**config.mk**
```make
export PLATFORM = asap7
export DESIGN_NAME = imm_extend_pipe
export DESIGN_NICKNAME = d
export VERILOG_FILES = /design/src/rtl/legv8_pkg.sv /design/src/rtl/imm_decode.sv /design/src/rtl/imm_extend_pipe.sv
export SDC_FILE = /design/constraint.sdc
export NUM_CORES = 1
export LEC_CHECK = 0
export BUFFER_PORTS_ARGS = -buffer_cell BUFx3_ASAP7_75t_R
export CORE_AREA = 1 1 16 31
export CORNER = BC
export CTS_CLUSTER_DIAMETER = 30
export DETAILED_ROUTE_END_ITERATION = 6
export DIE_AREA = 0 0 17 32
export PLACE_DENSITY = 0.7
export SKIP_LAST_GASP = 1
export SLEW_MARGIN = 30
export SYNTH_ARGS = -nofsm -noshare
export SYNTH_HDL_FRONTEND = slang
export SYNTH_HIERARCHICAL = 1
export SYNTH_MINIMUM_KEEP_SIZE = 0
export SYNTH_SLANG_ARGS = --single-unit
```
**constraint.sdc**
```tcl
# times in ps, capacitances in fF
create_clock -name CLK -period 210 [get_ports CLK]
set_clock_uncertainty 5 [all_clocks]
set_input_delay 42 -clock CLK [delete_from_list [all_inputs] [get_ports CLK]]
set_output_delay 42 -clock CLK [all_outputs]
set_load 2 [all_outputs]
```
**src/rtl/legv8_pkg.sv**
```systemverilog
// Shared LEGv8 definitions: immediate-generator mode encodings and the
// instruction-field positions each immediate format is taken from.
package legv8_pkg;

    localparam logic [2:0] IMM_B    = 3'b000;
    localparam logic [2:0] IMM_I    = 3'b001;
    localparam logic [2:0] IMM_D    = 3'b010;
    localparam logic [2:0] IMM_CB   = 3'b011;
    localparam logic [2:0] IMM_MOVZ = 3'b100;

    localparam int B_MSB    = 25;
    localparam int B_LSB    = 0;
    localparam int I_MSB    = 21;
    localparam int I_LSB    = 10;
    localparam int D_MSB    = 20;
    localparam int D_LSB    = 12;
    localparam int CB_MSB   = 23;
    localparam int CB_LSB   = 5;
    localparam int MOVZ_MSB = 20;
    localparam int MOVZ_LSB = 5;
    localparam int HW_MSB   = 22;
    localparam int HW_LSB   = 21;

    localparam int B_W    = B_MSB - B_LSB + 1;
    localparam int I_W    = I_MSB - I_LSB + 1;
    localparam int D_W    = D_MSB - D_LSB + 1;
    localparam int CB_W   = CB_MSB - CB_LSB + 1;
    localparam int MOVZ_W = MOVZ_MSB - MOVZ_LSB + 1;

    localparam int TAG_W = 8;
    localparam int CNT_W = 16;

endpackage

```
**src/rtl/imm_decode.sv**
```systemverilog
// Combinational immediate decoder: selects, extends and shifts the field
// named by ctrl; reserved encodings yield zero and flag illegal.
module imm_decode
    import legv8_pkg::*;
#(
    parameter int DATA_W   = 64,
    parameter int BR_SHIFT = 2
) (
    input  logic [25:0]       imm26,
    input  logic [2:0]        ctrl,
    output logic [DATA_W-1:0] imm,
    output logic              illegal
);

    logic [DATA_W-1:0] b_ext;
    logic [DATA_W-1:0] i_ext;
    logic [DATA_W-1:0] d_ext;
    logic [DATA_W-1:0] cb_ext;
    logic [DATA_W-1:0] movz_ext;
    logic [5:0]        movz_sh;

    assign b_ext    = {{(DATA_W-B_W){imm26[B_MSB]}}, imm26[B_MSB:B_LSB]};
    assign i_ext    = {{(DATA_W-I_W){1'b0}}, imm26[I_MSB:I_LSB]};
    assign d_ext    = {{(DATA_W-D_W){imm26[D_MSB]}}, imm26[D_MSB:D_LSB]};
    assign cb_ext   = {{(DATA_W-CB_W){imm26[CB_MSB]}}, imm26[CB_MSB:CB_LSB]};
    assign movz_ext = {{(DATA_W-MOVZ_W){1'b0}}, imm26[MOVZ_MSB:MOVZ_LSB]};
    // hw*16; shifting at or past DATA_W clears the result (MOVZ hw=3 at 32 bits)
    assign movz_sh  = {imm26[HW_MSB:HW_LSB], 4'b0000};

    always_comb begin
        imm     = '0;
        illegal = 1'b0;
        case (ctrl)
            IMM_B:    imm = b_ext << BR_SHIFT;
            IMM_I:    imm = i_ext;
            IMM_D:    imm = d_ext;
            IMM_CB:   imm = cb_ext << BR_SHIFT;
            IMM_MOVZ: imm = movz_ext << movz_sh;
            default:  illegal = 1'b1;
        endcase
    end

endmodule

```
**src/rtl/imm_extend_pipe.sv**
```systemverilog
// Pipelined LEGv8 immediate generator: decode on accept, then a small
// circular output buffer with valid/ready handshakes on both sides.
module imm_extend_pipe
    import legv8_pkg::*;
#(
    parameter int DATA_W    = 64,
    parameter int BR_SHIFT  = 2,
    parameter int BUF_DEPTH = 2
) (
    input  logic              CLK,
    input  logic              Reset,
    input  logic              InValid,
    output logic              InReady,
    input  logic [25:0]       Imm26,
    input  logic [2:0]        Ctrl,
    input  logic [TAG_W-1:0]  InTag,
    output logic              OutValid,
    input  logic              OutReady,
    output logic [DATA_W-1:0] BusImm,
    output logic [TAG_W-1:0]  OutTag,
    output logic              IllegalOp,
    output logic [CNT_W-1:0]  IllegalCnt
);

    localparam int PTR_W  = $clog2(BUF_DEPTH);
    localparam int OCC_W  = PTR_W + 1;
    localparam logic [OCC_W-1:0] FULL = OCC_W'(BUF_DEPTH);

    logic [DATA_W-1:0] dec_imm;
    logic              dec_illegal;

    logic [DATA_W-1:0] imm_mem [BUF_DEPTH];
    logic [TAG_W-1:0]  tag_mem [BUF_DEPTH];
    logic              ill_mem [BUF_DEPTH];

    logic [OCC_W-1:0]  count_reg, count_next, remain;
    logic [PTR_W-1:0]  rd_ptr_reg, rd_ptr_next;
    logic [PTR_W-1:0]  wr_ptr_reg, wr_ptr_next;
    logic [DATA_W-1:0] bus_imm_reg, bus_imm_next;
    logic [TAG_W-1:0]  out_tag_reg, out_tag_next;
    logic              illegal_op_reg, illegal_op_next;
    logic [CNT_W-1:0]  illegal_cnt_reg, illegal_cnt_next;
    logic              push, pop;

    imm_decode #(
        .DATA_W  (DATA_W),
        .BR_SHIFT(BR_SHIFT)
    ) u_decode (
        .imm26  (Imm26),
        .ctrl   (Ctrl),
        .imm    (dec_imm),
        .illegal(dec_illegal)
    );

    assign OutValid   = (count_reg != '0);
    assign pop        = OutValid & OutReady;
    // A pop frees a slot this cycle, so a full buffer can still take an input.
    assign InReady    = (count_reg < FULL) | pop;
    assign push       = InValid & InReady;

    assign BusImm     = bus_imm_reg;
    assign OutTag     = out_tag_reg;
    assign IllegalOp  = illegal_op_reg;
    assign IllegalCnt = illegal_cnt_reg;

    always_comb begin
        count_next       = count_reg;
        rd_ptr_next      = rd_ptr_reg;
        wr_ptr_next      = wr_ptr_reg;
        illegal_cnt_next = illegal_cnt_reg;
        bus_imm_next     = bus_imm_reg;
        out_tag_next     = out_tag_reg;
        illegal_op_next  = illegal_op_reg;

        if (push) wr_ptr_next = wr_ptr_reg + PTR_W'(1);
        if (pop)  rd_ptr_next = rd_ptr_reg + PTR_W'(1);

        case ({push, pop})
            2'b10:   count_next = count_reg + OCC_W'(1);
            2'b01:   count_next = count_reg - OCC_W'(1);
            default: count_next = count_reg;
        endcase

        if (push && dec_illegal && (illegal_cnt_reg != {CNT_W{1'b1}}))
            illegal_cnt_next = illegal_cnt_reg + CNT_W'(1);

        // Entries already stored that survive this cycle's pop; if none remain,
        // the incoming result (if any) becomes the new head directly.
        remain = pop ? (count_reg - OCC_W'(1)) : count_reg;
        if (remain != '0) begin
            bus_imm_next    = imm_mem[rd_ptr_next];
            out_tag_next    = tag_mem[rd_ptr_next];
            illegal_op_next = ill_mem[rd_ptr_next];
        end else if (push) begin
            bus_imm_next    = dec_imm;
            out_tag_next    = InTag;
            illegal_op_next = dec_illegal;
        end
    end

    always_ff @(posedge CLK) begin
        if (push) begin
            imm_mem[wr_ptr_reg] <= dec_imm;
            tag_mem[wr_ptr_reg] <= InTag;
            ill_mem[wr_ptr_reg] <= dec_illegal;
        end
    end

    always_ff @(posedge CLK or posedge Reset) begin
        if (Reset) begin
            count_reg       <= '0;
            rd_ptr_reg      <= '0;
            wr_ptr_reg      <= '0;
            bus_imm_reg     <= '0;
            out_tag_reg     <= '0;
            illegal_op_reg  <= 1'b0;
            illegal_cnt_reg <= '0;
        end else begin
            count_reg       <= count_next;
            rd_ptr_reg      <= rd_ptr_next;
            wr_ptr_reg      <= wr_ptr_next;
            bus_imm_reg     <= bus_imm_next;
            out_tag_reg     <= out_tag_next;
            illegal_op_reg  <= illegal_op_next;
            illegal_cnt_reg <= illegal_cnt_next;
        end
    end

endmodule

```
== After elaboration in Yosys (flattened, before gate mapping) ==
Memories as Yosys holds them, arrays and structs flattened.
Cells that the tools add are included.
W data, S select, Z words.
Storage, ports and cells
  memories: 3
  output and inout bits: 91
  input bits: 41
  bits in writable memories: 146
  register bits: 93
  logic and storage cells: 48
Memories
  imm_mem: words 2, bits a word 64, read ports 1, clocked after Yosys merged registers in 0, wr ports 1, RTL line imm_extend_pipe.sv:32  | logic [DATA_W-1:0] imm_mem [BUF_DEPTH];
  tag_mem: words 2, bits a word 8, read ports 1, clocked after Yosys merged registers in 0, wr ports 1, RTL line imm_extend_pipe.sv:33  | logic [TAG_W-1:0] tag_mem [BUF_DEPTH];
  ill_mem: words 2, bits a word 1, read ports 1, clocked after Yosys merged registers in 0, wr ports 1, RTL line imm_extend_pipe.sv:34  | logic ill_mem [BUF_DEPTH];
Operators by class
  $lt $le $gt $ge: 1
  add/subtract/negate cells: 5
  bitwise operators: 3
  equal/unequal tests: 7
  reduce and logical (&&, ||, !) cells: 8
  shift-type cells: 1
  multiplexer cells: 13
Operators with widths (count)
  $pmux W64 S5: 1
  $mux W64: 2
  $shl A16 B6 Y64: 1
  $add A16 B1 Y16 const B: 1
  $mux W8: 2
  $ne A16 B16 Y1 const B: 1
  $reduce_bool A2 Y1: 4
  $eq A3 B2 Y1 const B: 2
  $mux W1: 6
  $reduce_or A5 Y1: 1
  $pmux W2 S2: 1
  $eq A3 B1 Y1 const B: 1
  $eq A3 B3 Y1 const B: 1
  $logic_not A3 Y1: 1
  $add A1 B1 Y1 const B: 2
  $add A2 B1 Y2 const B: 1
  $and A1 B1 Y1: 2
  $eq A2 B1 Y1 const B: 1
  $eq A2 B2 Y1 const B: 1
  $logic_and A1 B1 Y1: 2
  $lt A2 B2 Y1 const B: 1
  $mux W2: 1
  $sub A2 B1 Y2 const B: 1
  $or A1 B1 Y1: 1

== Longest topological paths before layout ==
Gate-level depths: netlist of run 1.
  depth in word-level cells: 6
  gate-level depth with buffers: 10
  depth with buffers taken out: 7

== Hierarchy ==
Netlist of run 1, hierarchy kept.
Modules (own cells, without submodules)
  imm_extend_pipe: instances 1, cells an instance 1150, area each 157.843 um2
  imm_decode: instances 1, cells an instance 168, area each 17.496 um2

== Least setup slack after synthesis of run 1 ==
Ideal clock, no wire load.
  path type: input port to flip-flop
  start point: input Ctrl[2]
  end point: register bus_imm_reg[8] (netlist: BusImm[8])
  buffers on the path: 1
  data required time: 189.8 ps
  arrival: 193.2 ps
  stages: 8
  slack: -3.3 ps
  library setup time: 15.2 ps
  cell sequence: INVx1 OR4x2 NOR2x2 BUFx6f AO221x2 NAND2x1 OA211x2 AOI21x1
On the way
  word-level cells in the longest chain between the ends: 4
  elaborated cells on any way between the ends: 8
  those cells by class: eq/ne: 4; mux: 3; reduce/logical: 1
RTL lines
  start: declaration: RTL line imm_extend_pipe.sv:15  | input logic [2:0] Ctrl,
  $eq A3 B3 Y1, or another cell as far along: RTL line imm_decode.sv:33  | case (ctrl)
  $pmux W64 S5 *: RTL line imm_decode.sv:33
  named net dec_imm[8]: RTL line imm_extend_pipe.sv:29  | logic [DATA_W-1:0] dec_imm;
  $mux W64 *: RTL line imm_extend_pipe.sv:94  | end else if (push) begin
  $mux W64 *: RTL line imm_extend_pipe.sv:90  | if (remain != '0) begin
  end signal: assignment: RTL line imm_extend_pipe.sv:122  | bus_imm_reg <= bus_imm_next;
  end: declaration: RTL line imm_extend_pipe.sv:39  | logic [DATA_W-1:0] bus_imm_reg, bus_imm_next;
The timed path passes the listed nets; every way through them passes the cells marked *. The select of a mux whose other input is x is not followed.
A chain may end at the register's enable or synchronous reset.

== Final worst setup path of run 1 ==
  start point: register count_reg[1]
  end point: register bus_imm_reg[35] (netlist: BusImm[35])
On the way
  word-level cells in the longest chain between the ends: 5
  elaborated cells on any way between the ends: 12
  those cells by class: add/sub: 1; order compare: 1; mux: 3; bitwise: 3; reduce/logical: 3; memory: 1
RTL lines
  start: declaration: RTL line imm_extend_pipe.sv:36  | logic [OCC_W-1:0] count_reg, count_next, remain;
  start signal: assignment: RTL line imm_extend_pipe.sv:119  | count_reg <= count_next;
  $reduce_bool A2 Y1: RTL line imm_extend_pipe.sv:55  | assign OutValid = (count_reg != '0);
  $and A1 B1 Y1: RTL line imm_extend_pipe.sv:56  | assign pop = OutValid & OutReady;
  $mux W1, or another cell as far along: RTL line imm_extend_pipe.sv:76  | if (pop) rd_ptr_next = rd_ptr_reg + PTR_W'(1);
  $mem_v2 Z2 W64, or another cell as far along
  $mux W64 / $reduce_bool A2 Y1 (equally long branches)
Parallel ways exist; a longest one is shown, timed or not.

==> impl_metrics.yaml, run 1 <==
critical_path:
  critical_path_buf_inv_count: 2
  max_stage_delay_ps: 47
  worstPathCellList: "BUFx3 -> NAND2x2 -> AO21x2 -> BUFx10 -> AND3x1 -> AO21x1 -> AOI21x1"
  arrival_ps: 251
  slowest_stage: "DFFASRHQNx1"
  required_ps: 250
  cp_max_fo: 34
  startpoint_type: "flop"
  r2r-end: "BusImm[35]"
  regToRegSetupSlack_ps: -1
  end_kind: "flop"
  reg2reg_depth: 7
  path_delay_family: "compound AO/OA/AOI/OAI gates"
  worst-path-stages: 7
  r2r_start: "count_reg[1]"
  critPathKind: "flop to flop"
detailed_routing:
  dr.pass1.iters: 4
  drc: 0
  drt_first_iter_violations: 315
  wl_per_cell_um: 2.34
  drtAntennaViolNets: 0
  vias: 13000
  route.m3.wl_mm: 2.25
  via_per_inst: 7.19
  wl_mm: 4.21
  m2_length_mm: 1.47
  wl_m4_um: 369
pwr:
  combinationalPowerShare_pct: 47.2
  power_density_nw_per_um2: 45600
  switchingPower_mw: 3.35
  p_leak_nw: 117
  p_int_mw: 6.08
  switching_share_pct: 35.5
  pwr-share-clk_pct: 12.9
  pwr-share-seq_pct: 40.0
  ir_worst_vdd_v: 0.0114
clock_tree:
  cts_made_buffers: 13
  htree_levels: 1
  cts_tree: "built"
  clock_latency_ps: 64
  clock_sinks: 239
  cts-root-buf: "BUFx8"
  clock_path_buffers: 3
  clk_pin_slew_ps: 17
yosys:
  synthAdderAreaFrac_pct: 0
  synth_area_leaders: "DFFHQNx1 (24%), DFFASRHQNx1 (20%), AO21x1 (13%), NOR2x1 (7.7%), OA211x2 (5.3%)"
  avgSynthCellArea_um2: 0.133
  synth_top_area_cell: "DFFHQNx1"
  synth-xor-area-share_pct: 1.11
  synth_top_area_share_pct: 24.3
  yosysSeqAreaShare_pct: 44.4
  ys_async_sr_fraction_pct: 38.9
  synth_comb_area_leader: "compound AO/OA/AOI/OAI gates"
  synth_cell_types: 37
  ys_warn_count: 33
  syn_area_um2: 175
  ys.flop_type: "DFFHQNx1"
  synth-compound-area-share_pct: 28.3
  yosys.area_share.simple_pct: 18.6
  syn_inst: 1318
  synth_seq_cells: 239
global_route:
  grt_pass1_vias: 12000
  grt_overflow: 0
  grt_usage_pct: 9.15
  grt_max_degree: 38
  grt_pass1_wl_mm: 6.44
timing:
  tightestPinTransition_ps: 89.5
  drv_slew: 0
  fin_ws_ps: -1.49
  rsz0062_at_grt: "yes"
  final-setup-viol-count: 4
  finalHoldViolCount: 0
  layout_min_cycle_time_ps: 211
  slew_headroom_pct: 72.0
  min_period_over_period_pct: 101
  fmax_mhz: 4730
floorplanning:
  start_util_pct: 39.5
  num_rows: 110
  core_area_um2: 444
  fp.dieW_um: 17
  fp.dieArea_um2: 544
  die_h_um: 32
  ios: 132
layout:
  fillCellCount: 2251
  area.growth.synth_to_final_pct: 18.0
  largest_reg_flops: 128
  final_cell_area_um2: 207
  num-nets-final: 1616
  drive_gt1_share_pct: 29.7
  n_antenna_cell: 0
  final_core_util_pct: 46.6
  top_register: "imm_mem"
placed_design:
  portBuffers: 131
  pre_cts_ws_ps: -11.1
  placed_cell_area_um2: 200
  hpwlAfterDp_mm: 3.02
  routabilityCongestion: 0.577
worst_hold_path:
  hold_path.class: "input port to asynchronous set/reset pin"
job:
  max-cap-violations: 0
outcome:
  outcome: "finished with violations"
  violations: "setup timing"
[synthesized netlist by cell type (all sizes together) (2+ instances only)]
cell,n
INV,100
OR3,13
AND5,2
OA21,17
BUF,109
AOI21,74
OR5,2
DFFASRHQN,93
OAI21,4
NAND2,79
NOR2,156
DFFHQN,146
AND3,76
OR4,4
OR2,3
AND2,28
XNOR2,12
AO21,300
AO221,8
OA211,79
AO222,9
[placed cells by master, fill, tap and decap left out, drive strengths merged, types with 2 or more instances in the layout]
| cell | instances |
|---|---|
| AND2 | 28 |
| AND3 | 76 |
| AND5 | 2 |
| AO21 | 300 |
| AO221 | 8 |
| AO222 | 9 |
| AOI21 | 74 |
| BUF | 275 |
| DFFASRHQN | 93 |
| DFFHQN | 146 |
| INV | 105 |
| NAND2 | 79 |
| NOR2 | 156 |
| OA21 | 17 |
| OA211 | 79 |
| OAI21 | 4 |
| OR2 | 3 |
| OR3 | 13 |
| OR4 | 4 |
| OR5 | 2 |
| TIEHI | 93 |
| XNOR2 | 12 |
[cells by family (layout without fill, tap and decap cells)]
group | count (synthesis) | count (layout)
flip-flops | 239 | 239
XOR/XNOR | 12 | 12
AO/OA/AOI/OAI | 492 | 492
AND/OR/NAND/NOR | 365 | 365
other | 1 | 93
buffers and inverters | 209 | 381
[metal layers]
layer | vias to the layer above | GRT usage [%] | share of wire [%]
M7 | - | 0 | 0
M6 | 0 | 0 | 0
M5 | 0 | 2.18 | 3.0
M4 | 92 | 1.51 | 8.8
M3 | 761 | 20.5 | 53
M2 | 7207 | 19.9 | 35
M1 | 4892 | - | -
[worst max path at each step]
stage	endpoint	from
CTS	InReady	count_reg[1]
floorplan	BusImm[8]	Ctrl[1]
global placement	BusImm[8]	Ctrl[2]
detailed placement	BusImm[8]	Ctrl[2]
global route	BusImm[40]	count_reg[1]
finish	BusImm[35]	count_reg[1]
[power by group through the flow]
stage                     clock, mW  combinational, mW  sequential (mW)
final                          1.22               4.45             3.77
after global routing           1.27               4.64             3.82
after CTS                      1.23               4.44             3.78
after detailed placement          0               4.42             3.83
after global placement            0               4.38             3.83
after floorplan                   0               3.51             3.74
[stage by stage]
step	total power, mW	TNS, ps	instances	hold slack [ps]
floorplan	7.24	0	1410	32.8
global placement	8.20	-286	1760	34.8
detailed placement	8.25	-360	1760	34.7
CTS	9.45	-8.26	1801	5.82
global route	9.73	-47.6	1802	7.13
finish	9.43	-3.50	1802	7.67
[final cells by class]
class	instances	area, µm²	area share, %
multi-input cells	869	84.4	40.8
flip-flops and latches	239	77.8	37.6
repair buffers	259	24.7	11.9
well taps	220	6.42	3.10
inverters	100	4.43	2.14
clock buffers	16	4.26	2.06
tie cells	93	4.07	1.97
clock inverters	6	0.846	0.409
[timing repair]
action,4_1_cts,5_1_grt
hold buffers,18,0
endpoints found under the hold margin,37,0
endpoints found under the setup margin,1,4
pin swaps,1,1
gates resized for setup,0,3
setup buffers,1,1
[worst reg2reg max path, stage delays in order (launching register included)]
cell and delay, ps:
DFFASRHQNx1 47, BUFx3 18, NAND2x2 10, AO21x2 28
BUFx10 25, AND3x1 33, AO21x1 17, AOI21x1 9
(Power assumes the default switching activity.)
==> run 2, diff against run 1 <==
Settings changed: ABC_AREA set to 1, BUFFER_PORTS_ARGS -buffer_cell BUFx3_ASAP7_75t_R to not set, CORE_AREA 1 1 16 31 to 1 1 17.5 34, CTS_BUF_LIST set to BUFx16f_ASAP7_75t_R, DIE_AREA 0 0 17 32 to 0 0 18.5 35, DONT_BUFFER_PORTS set to 1, PLACE_DENSITY 0.7 to 0.67.
==> impl_metrics.yaml, run 2 <==
outcome:
  outcome: "finished with violations"
  violations: "setup timing"
layout:
  num-nets-final: 1841
  largest_reg_flops: 128
  drive_gt1_share_pct: 22.4
  n_antenna_cell: 0
  layout_common_cells: "AOI21x1 (263), NAND2x1 (227), INVx1 (189), OA21x2 (154), DFFHQNx1 (146)"
  area.growth.synth_to_final_pct: 11.4
  layout_commonest_cell: "AOI21x1"
  top_register: "imm_mem"
  fillCellCount: 2690
  final_cell_area_um2: 237
yosys:
  ys_async_sr_fraction_pct: 38.9
  synth_area_leaders: "DFFHQNx1 (20%), DFFASRHQNx1 (17%), AOI21x1 (14%), NAND2x1 (10%), OA21x2 (7.4%)"
  synth_seq_cells: 239
  ys_warn_count: 33
  synth_most_common_cell: "AOI21x1"
  yosysSeqAreaShare_pct: 36.5
  synth_top_area_share_pct: 20.0
  avgSynthCellArea_um2: 0.127
  synth_cell_types: 30
  ys.flop_type: "DFFHQNx1"
  syn_area_um2: 213
  synth_top_area_cell: "DFFHQNx1"
  synth_common_cells: "AOI21x1 (263), NAND2x1 (245), INVx1 (187)"
  syn_inst: 1674
detailed_routing:
  wl_per_cell_um: 2.44
  wl_m4_um: 448
  vias: 14500
  drt_first_iter_violations: 277
  wl_mm: 4.99
  route.m3.wl_mm: 2.77
  drtAntennaViolNets: 0
  via_per_inst: 7.08
  m2_length_mm: 1.67
  drc: 0
  dr.pass1.iters: 4
pwr:
  finalPower_mw: 10.3
  power_density_nw_per_um2: 43400
  ir_worst_vdd_v: 0.0215
  p_leak_nw: 134
worst_hold_path:
  hold_path.class: "input port to asynchronous set/reset pin"
timing:
  tightestPinTransition_ps: 93.5
  fin_ws_ps: -4.17
  final-setup-viol-count: 1
  slew_headroom_pct: 70.8
  min_period_over_period_pct: 102
  fmax_mhz: 4670
  rsz0062_at_grt: "yes"
  layout_min_cycle_time_ps: 214
  hold_ws_ps: 3.44
  finalHoldViolCount: 0
  drv_slew: 0
critical_path:
  arrival_ps: 167
  cp_max_fo: 5
  startpoint_type: "flop"
  end_kind: "output port"
  critPathKind: "flop to output port"
  required_ps: 163
global_route:
  grt_overflow: 0
  grt_usage_pct: 9.15
  grt_pass1_wl_mm: 7.57
  grt_pass1_vias: 13500
  grt_max_degree: 66
placed_design:
  placed_cell_area_um2: 228
  hpwlAfterDp_mm: 3.70
  portBuffers: 0
  routabilityCongestion: 0.572
clock_tree:
  htree_levels: 1
  cts-root-buf: "BUFx16f"
  clk_pin_slew_ps: 18
  clock_sinks: 239
  clock_latency_ps: 57
  clock_path_buffers: 3
  cts_made_buffers: 13
  cts_tree: "built"
floorplanning:
  die_h_um: 35
  fp.dieArea_um2: 648
  ios: 132
  fp.dieW_um: 18.5
  core_area_um2: 538
  start_util_pct: 39.6
  num_rows: 121
job:
  max-cap-violations: 0
run 2: cell count changes after synthesis, sizes merged, moves of 21 or more:
cell,delta
AOI22,+22
NAND3,+22
AND3,-30
AOI21,+189
BUF,+32
AO21,-226
INV,+90
NOR2,-21
NAND2,+186
AND2,-25
OA21,+137
OA211,-79
OAI21,+83
run 2: where the power goes:
group / total (mW) / internal, mW / switching (mW)
registers: 3.92 / 3.26 / 0.661
logic: 5.13 / 2.31 / 2.82
clock network: 1.25 / 0.626 / 0.619
total: 10.3 / 6.20 / 4.10
run 2: kinds of logic (layout without fill, tap and decap cells):
kind of cell    after synthesis  count (layout)  share of synthesized area (%)
compound gates              601             601                           31.2
xor+xnor                     16              16                           1.20
buf+inv                     331             371                           9.28
flops                       239             239                           36.5
other cells                   1              93                         0.0205
simple gates                486             486                           21.7
run 2: worst paths after layout:
check                          startpoint             end  slack (ps)  cells past startpoint
setup / recovery             count_reg[1]        OutValid          -4                      3
hold / removal                      Reset      BusImm[18]           3                      3
setup reg to reg             count_reg[1]   IllegalCnt[2]           1                      6
hold reg to reg            IllegalCnt[15]  IllegalCnt[15]          37                      1
max in group asynchronous           Reset      BusImm[45]         161                      3
min in group CLK                Imm26[19]  imm_mem[0][21]           4                      3
run 2: cell type report:
type	count	area (µm²)	share of cell area (%)
clock buffers	14	4.49	1.89
repair buffers	160	18.0	7.60
clock inverters	7	0.671	0.283
tie cells	93	4.07	1.71
multi-input cells	1103	117	49.2
flip-flops and latches	239	77.8	32.8
inverters	190	8.44	3.56
well taps	242	7.06	2.97
run 2: layer usage:
metal	vias up	track usage, %	share of wire (%)
M7	-	0	0
M6	0	0	0
M4	86	3.02	9.0
M1	5557	-	-
M3	628	21.4	55
M5	2	1.59	2.1
M2	8231	17.9	33
run 2: stage by stage:
stage / util [%] / worst slack (ps) / TNS, ps / std cells
finish: 44.1 / -4.17 / -4.17 / 2048
detailed placement: 42.4 / 2.74 / 0 / 1985
CTS: 43.9 / -8.63 / -120 / 2040
floorplan: - / -7.39 / -248 / 1766
global placement: 42.4 / 4.28 / 0 / 1985
global route: 44.1 / -9.90 / -13.2 / 2048
run 2: what timing repair did:
action | in CTS | in global routing
hold buffers | 33 | 0
setup buffers | 1 | 7
pin swaps | 2 | 2
gates resized for setup | 5 | 10
gates cloned | 0 | 1
hold endpoints to repair | 123 | 0
endpoints found under the setup margin | 30 | 78
run 2: worst max-delay path, cell delays in order (launching register included):
cell and delay, ps:
DFFASRHQNx1 59, NAND2x2 18, BUFx6f 18, BUFx6f 13
==> run 3, diff against run 2 <==
Settings changed: CORE_AREA 1 1 17.5 34 to 1 1 16.9 32.9, DIE_AREA 0 0 18.5 35 to 0 0 17.9 33.9, SYNTH_HIERARCHICAL 1 to not set, SYNTH_MINIMUM_KEEP_SIZE 0 to not set.
==> impl_metrics.yaml, run 3 <==
outcome:
  outcome: "finished with violations"
  violations: "setup timing"
yosys:
  ys.flop_type: "DFFHQNx1"
  synth_cell_types: 33
  synth-compound-area-share_pct: 25.3
  syn_area_um2: 198
  ys_async_sr_fraction_pct: 38.9
  synth_area_leaders: "DFFHQNx1 (21%), DFFASRHQNx1 (18%), NOR2x1 (11%), AOI21x1 (8.9%), OAI21x1 (8.1%)"
  synthAdderAreaFrac_pct: 0
  ys_warn_count: 1
  synth_comb_area_leader: "simple AND/OR/NAND/NOR gates"
  synth_top_area_cell: "DFFHQNx1"
  synth_common_cells: "NOR2x1 (242), INVx1 (212), AOI21x1 (152)"
  synth-xor-area-share_pct: 0.808
  yosys.area_share.simple_pct: 25.7
  syn_inst: 1542
  synth_seq_cells: 239
  synth_top_area_share_pct: 21.5
  avgSynthCellArea_um2: 0.129
  yosysSeqAreaShare_pct: 39.2
  synth_most_common_cell: "NOR2x1"
floorplanning:
  fp.dieArea_um2: 607
  ios: 132
  core_area_um2: 500
  die_h_um: 33.9
  start_util_pct: 39.7
  fp.dieW_um: 17.9
  num_rows: 117
critical_path:
  arrival_ps: 249
  startpoint_type: "flop"
  critPathKind: "flop to flop"
  cp-startpoint: "count_reg[1]"
  required_ps: 245
  r2r_start: "count_reg[1]"
  end_kind: "flop"
  cp_max_fo: 19
clock_tree:
  clock_latency_ps: 55
  cts_made_buffers: 13
  htree_levels: 1
  cts-root-buf: "BUFx16f"
  clk_pin_slew_ps: 16
  clock_path_buffers: 3
  clock_sinks: 239
  cts_tree: "built"
layout:
  stdcell_count: 1952
  final_core_util_pct: 44.6
  final_cell_area_um2: 223
  fillCellCount: 2474
  layout_common_cells: "NOR2x1 (229), INVx1 (213), AOI21x1 (152), DFFHQNx1 (146), OAI21x1 (137)"
  drive_gt1_share_pct: 20.3
  num-nets-final: 1752
  n_antenna_cell: 0
  largest_reg_flops: 128
  area.growth.synth_to_final_pct: 12.3
  top_register: "imm_mem"
  layout_commonest_cell: "NOR2x1"
detailed_routing:
  drt_first_iter_violations: 245
  via_per_inst: 6.77
  dr.pass1.iters: 3
  drc: 0
  wl_per_cell_um: 2.35
  drtAntennaViolNets: 0
  vias: 13200
  wl_mm: 4.59
placed_design:
  placed_cell_area_um2: 213
  placed_cells: 1864
  hpwlAfterDp_mm: 3.37
  portBuffers: 0
  routabilityCongestion: 0.592
timing:
  fin_ws_ps: -3.30
  layout_min_cycle_time_ps: 213
  slew_headroom_pct: 63.6
  tightestPinTransition_ps: 116
  hold_ws_ps: 6.37
  min_period_over_period_pct: 102
  fmax_mhz: 4690
  finalHoldViolCount: 0
  final-setup-viol-count: 22
  drv_slew: 0
  rsz0062_at_grt: "yes"
global_route:
  grt_max_degree: 46
  grt_pass1_wl_mm: 7.00
  grt_pass1_vias: 12400
  grt_overflow: 0
  grt_usage_pct: 9.07
pwr:
  finalPower_mw: 9.37
  power_density_nw_per_um2: 42100
  ir_worst_vdd_v: 0.0179
  p_leak_nw: 125
worst_hold_path:
  hold_path.class: "input port to flop"
  min-delay-start: "Imm26[21]"
job:
  max-cap-violations: 0
==> run 3: cell types whose count changed in the layout (fill, tap and decap cells not counted), moves of 18 or more <==
cell	previous run	this run
NOR2x2	6	27
OAI21x1	87	137
NAND2x1	227	134
NAND2x2	38	10
NOR2x1	129	229
AND2x2	3	48
AOI21x1	263	152
BUFx6f	58	37
INVx1	189	213
NAND3x1	21	41
BUFx2	33	51
OA21x2	154	64
==> run 3: critical path: stages, from the launching register on <==
cell and delay, ps:
DFFASRHQNx1 58, NAND2x2 22, AOI21x1 17, NOR2x2 19
BUFx6f 21, OA21x2 24, OAI21x1 10, NAND3x1 10
==> run 3: worst paths after layout <==
check	to	slack [ps]	cells after the start
hold reg to reg	imm_mem[1][20]	30	1
min in group asynchronous	BusImm[10]	11	4
hold / removal	imm_mem[1][52]	6	3
max in group asynchronous	BusImm[55]	144	4
setup reg to reg	BusImm[52]	-3	7
setup / recovery	BusImm[52]	-3	7
==> run 3: what timing repair did <==
action                     in CTS  in global routing
resized for setup               1                  5
hold buffers                   50                  0
gates cloned                    0                  1
setup buffers                   1                 14
pin swaps                       2                  4
hold endpoints to repair       93                  0
setup endpoints to repair      27                 69
==> run 3: final cells by class <==
| class | instances | area [µm²] | area share [%] |
|---|---|---|---|
| clock buffer | 13 | 4.17 | 1.87 |
| clock inverter | 9 | 0.569 | 0.255 |
| inverter | 215 | 9.54 | 4.28 |
| multi-input combinational | 990 | 104 | 46.8 |
| sequential | 239 | 77.8 | 34.9 |
| tap | 234 | 6.82 | 3.06 |
| tie | 93 | 4.07 | 1.83 |
| timing repair buffer | 159 | 15.5 | 6.97 |
==> run 3: metal layers <==
layer	wire [µm]	GRT usage, %	part of all wire (%)	vias to the layer above
M4	393	2.32	8.6	70
M6	0	0	0	0
M5	104	1.81	2.3	0
M2	1570	18.8	34	7400
M3	2530	20.7	55	627
M1	-	-	-	5115
M7	0	0	0	-
==> run 3: per-stage QoR <==
stage	setup slack, ps	setup TNS [ps]
2_1_floorplan	-11.5	-579
3_3_place_gp	0.770	0
3_5_place_dp	-1.84	-8.08
4_1_cts	-1.11	-1.11
5_1_grt	-7.53	-234
6_report	-3.30	-46.9
==> run 3: logic make-up after synthesis <==
| logic type | count (synthesis) |
|---|---|
| AOI/OAI and AO/OA | 450 |
| xor gates and xnor gates | 10 |
| buffers and inverters | 312 |
| DFF | 239 |
| other | 1 |
| and+or+nand+nor | 530 |
==> run 3: report_power, final <==
part | leakage, nW | total (mW) | switching [mW] | internal [mW]
Sequential | 33.4 | 3.66 | 0.484 | 3.18
Combinational | 86.7 | 4.52 | 2.65 | 1.87
Clock | 4.58 | 1.20 | 0.613 | 0.585
Total | 125 | 9.37 | 3.74 | 5.63
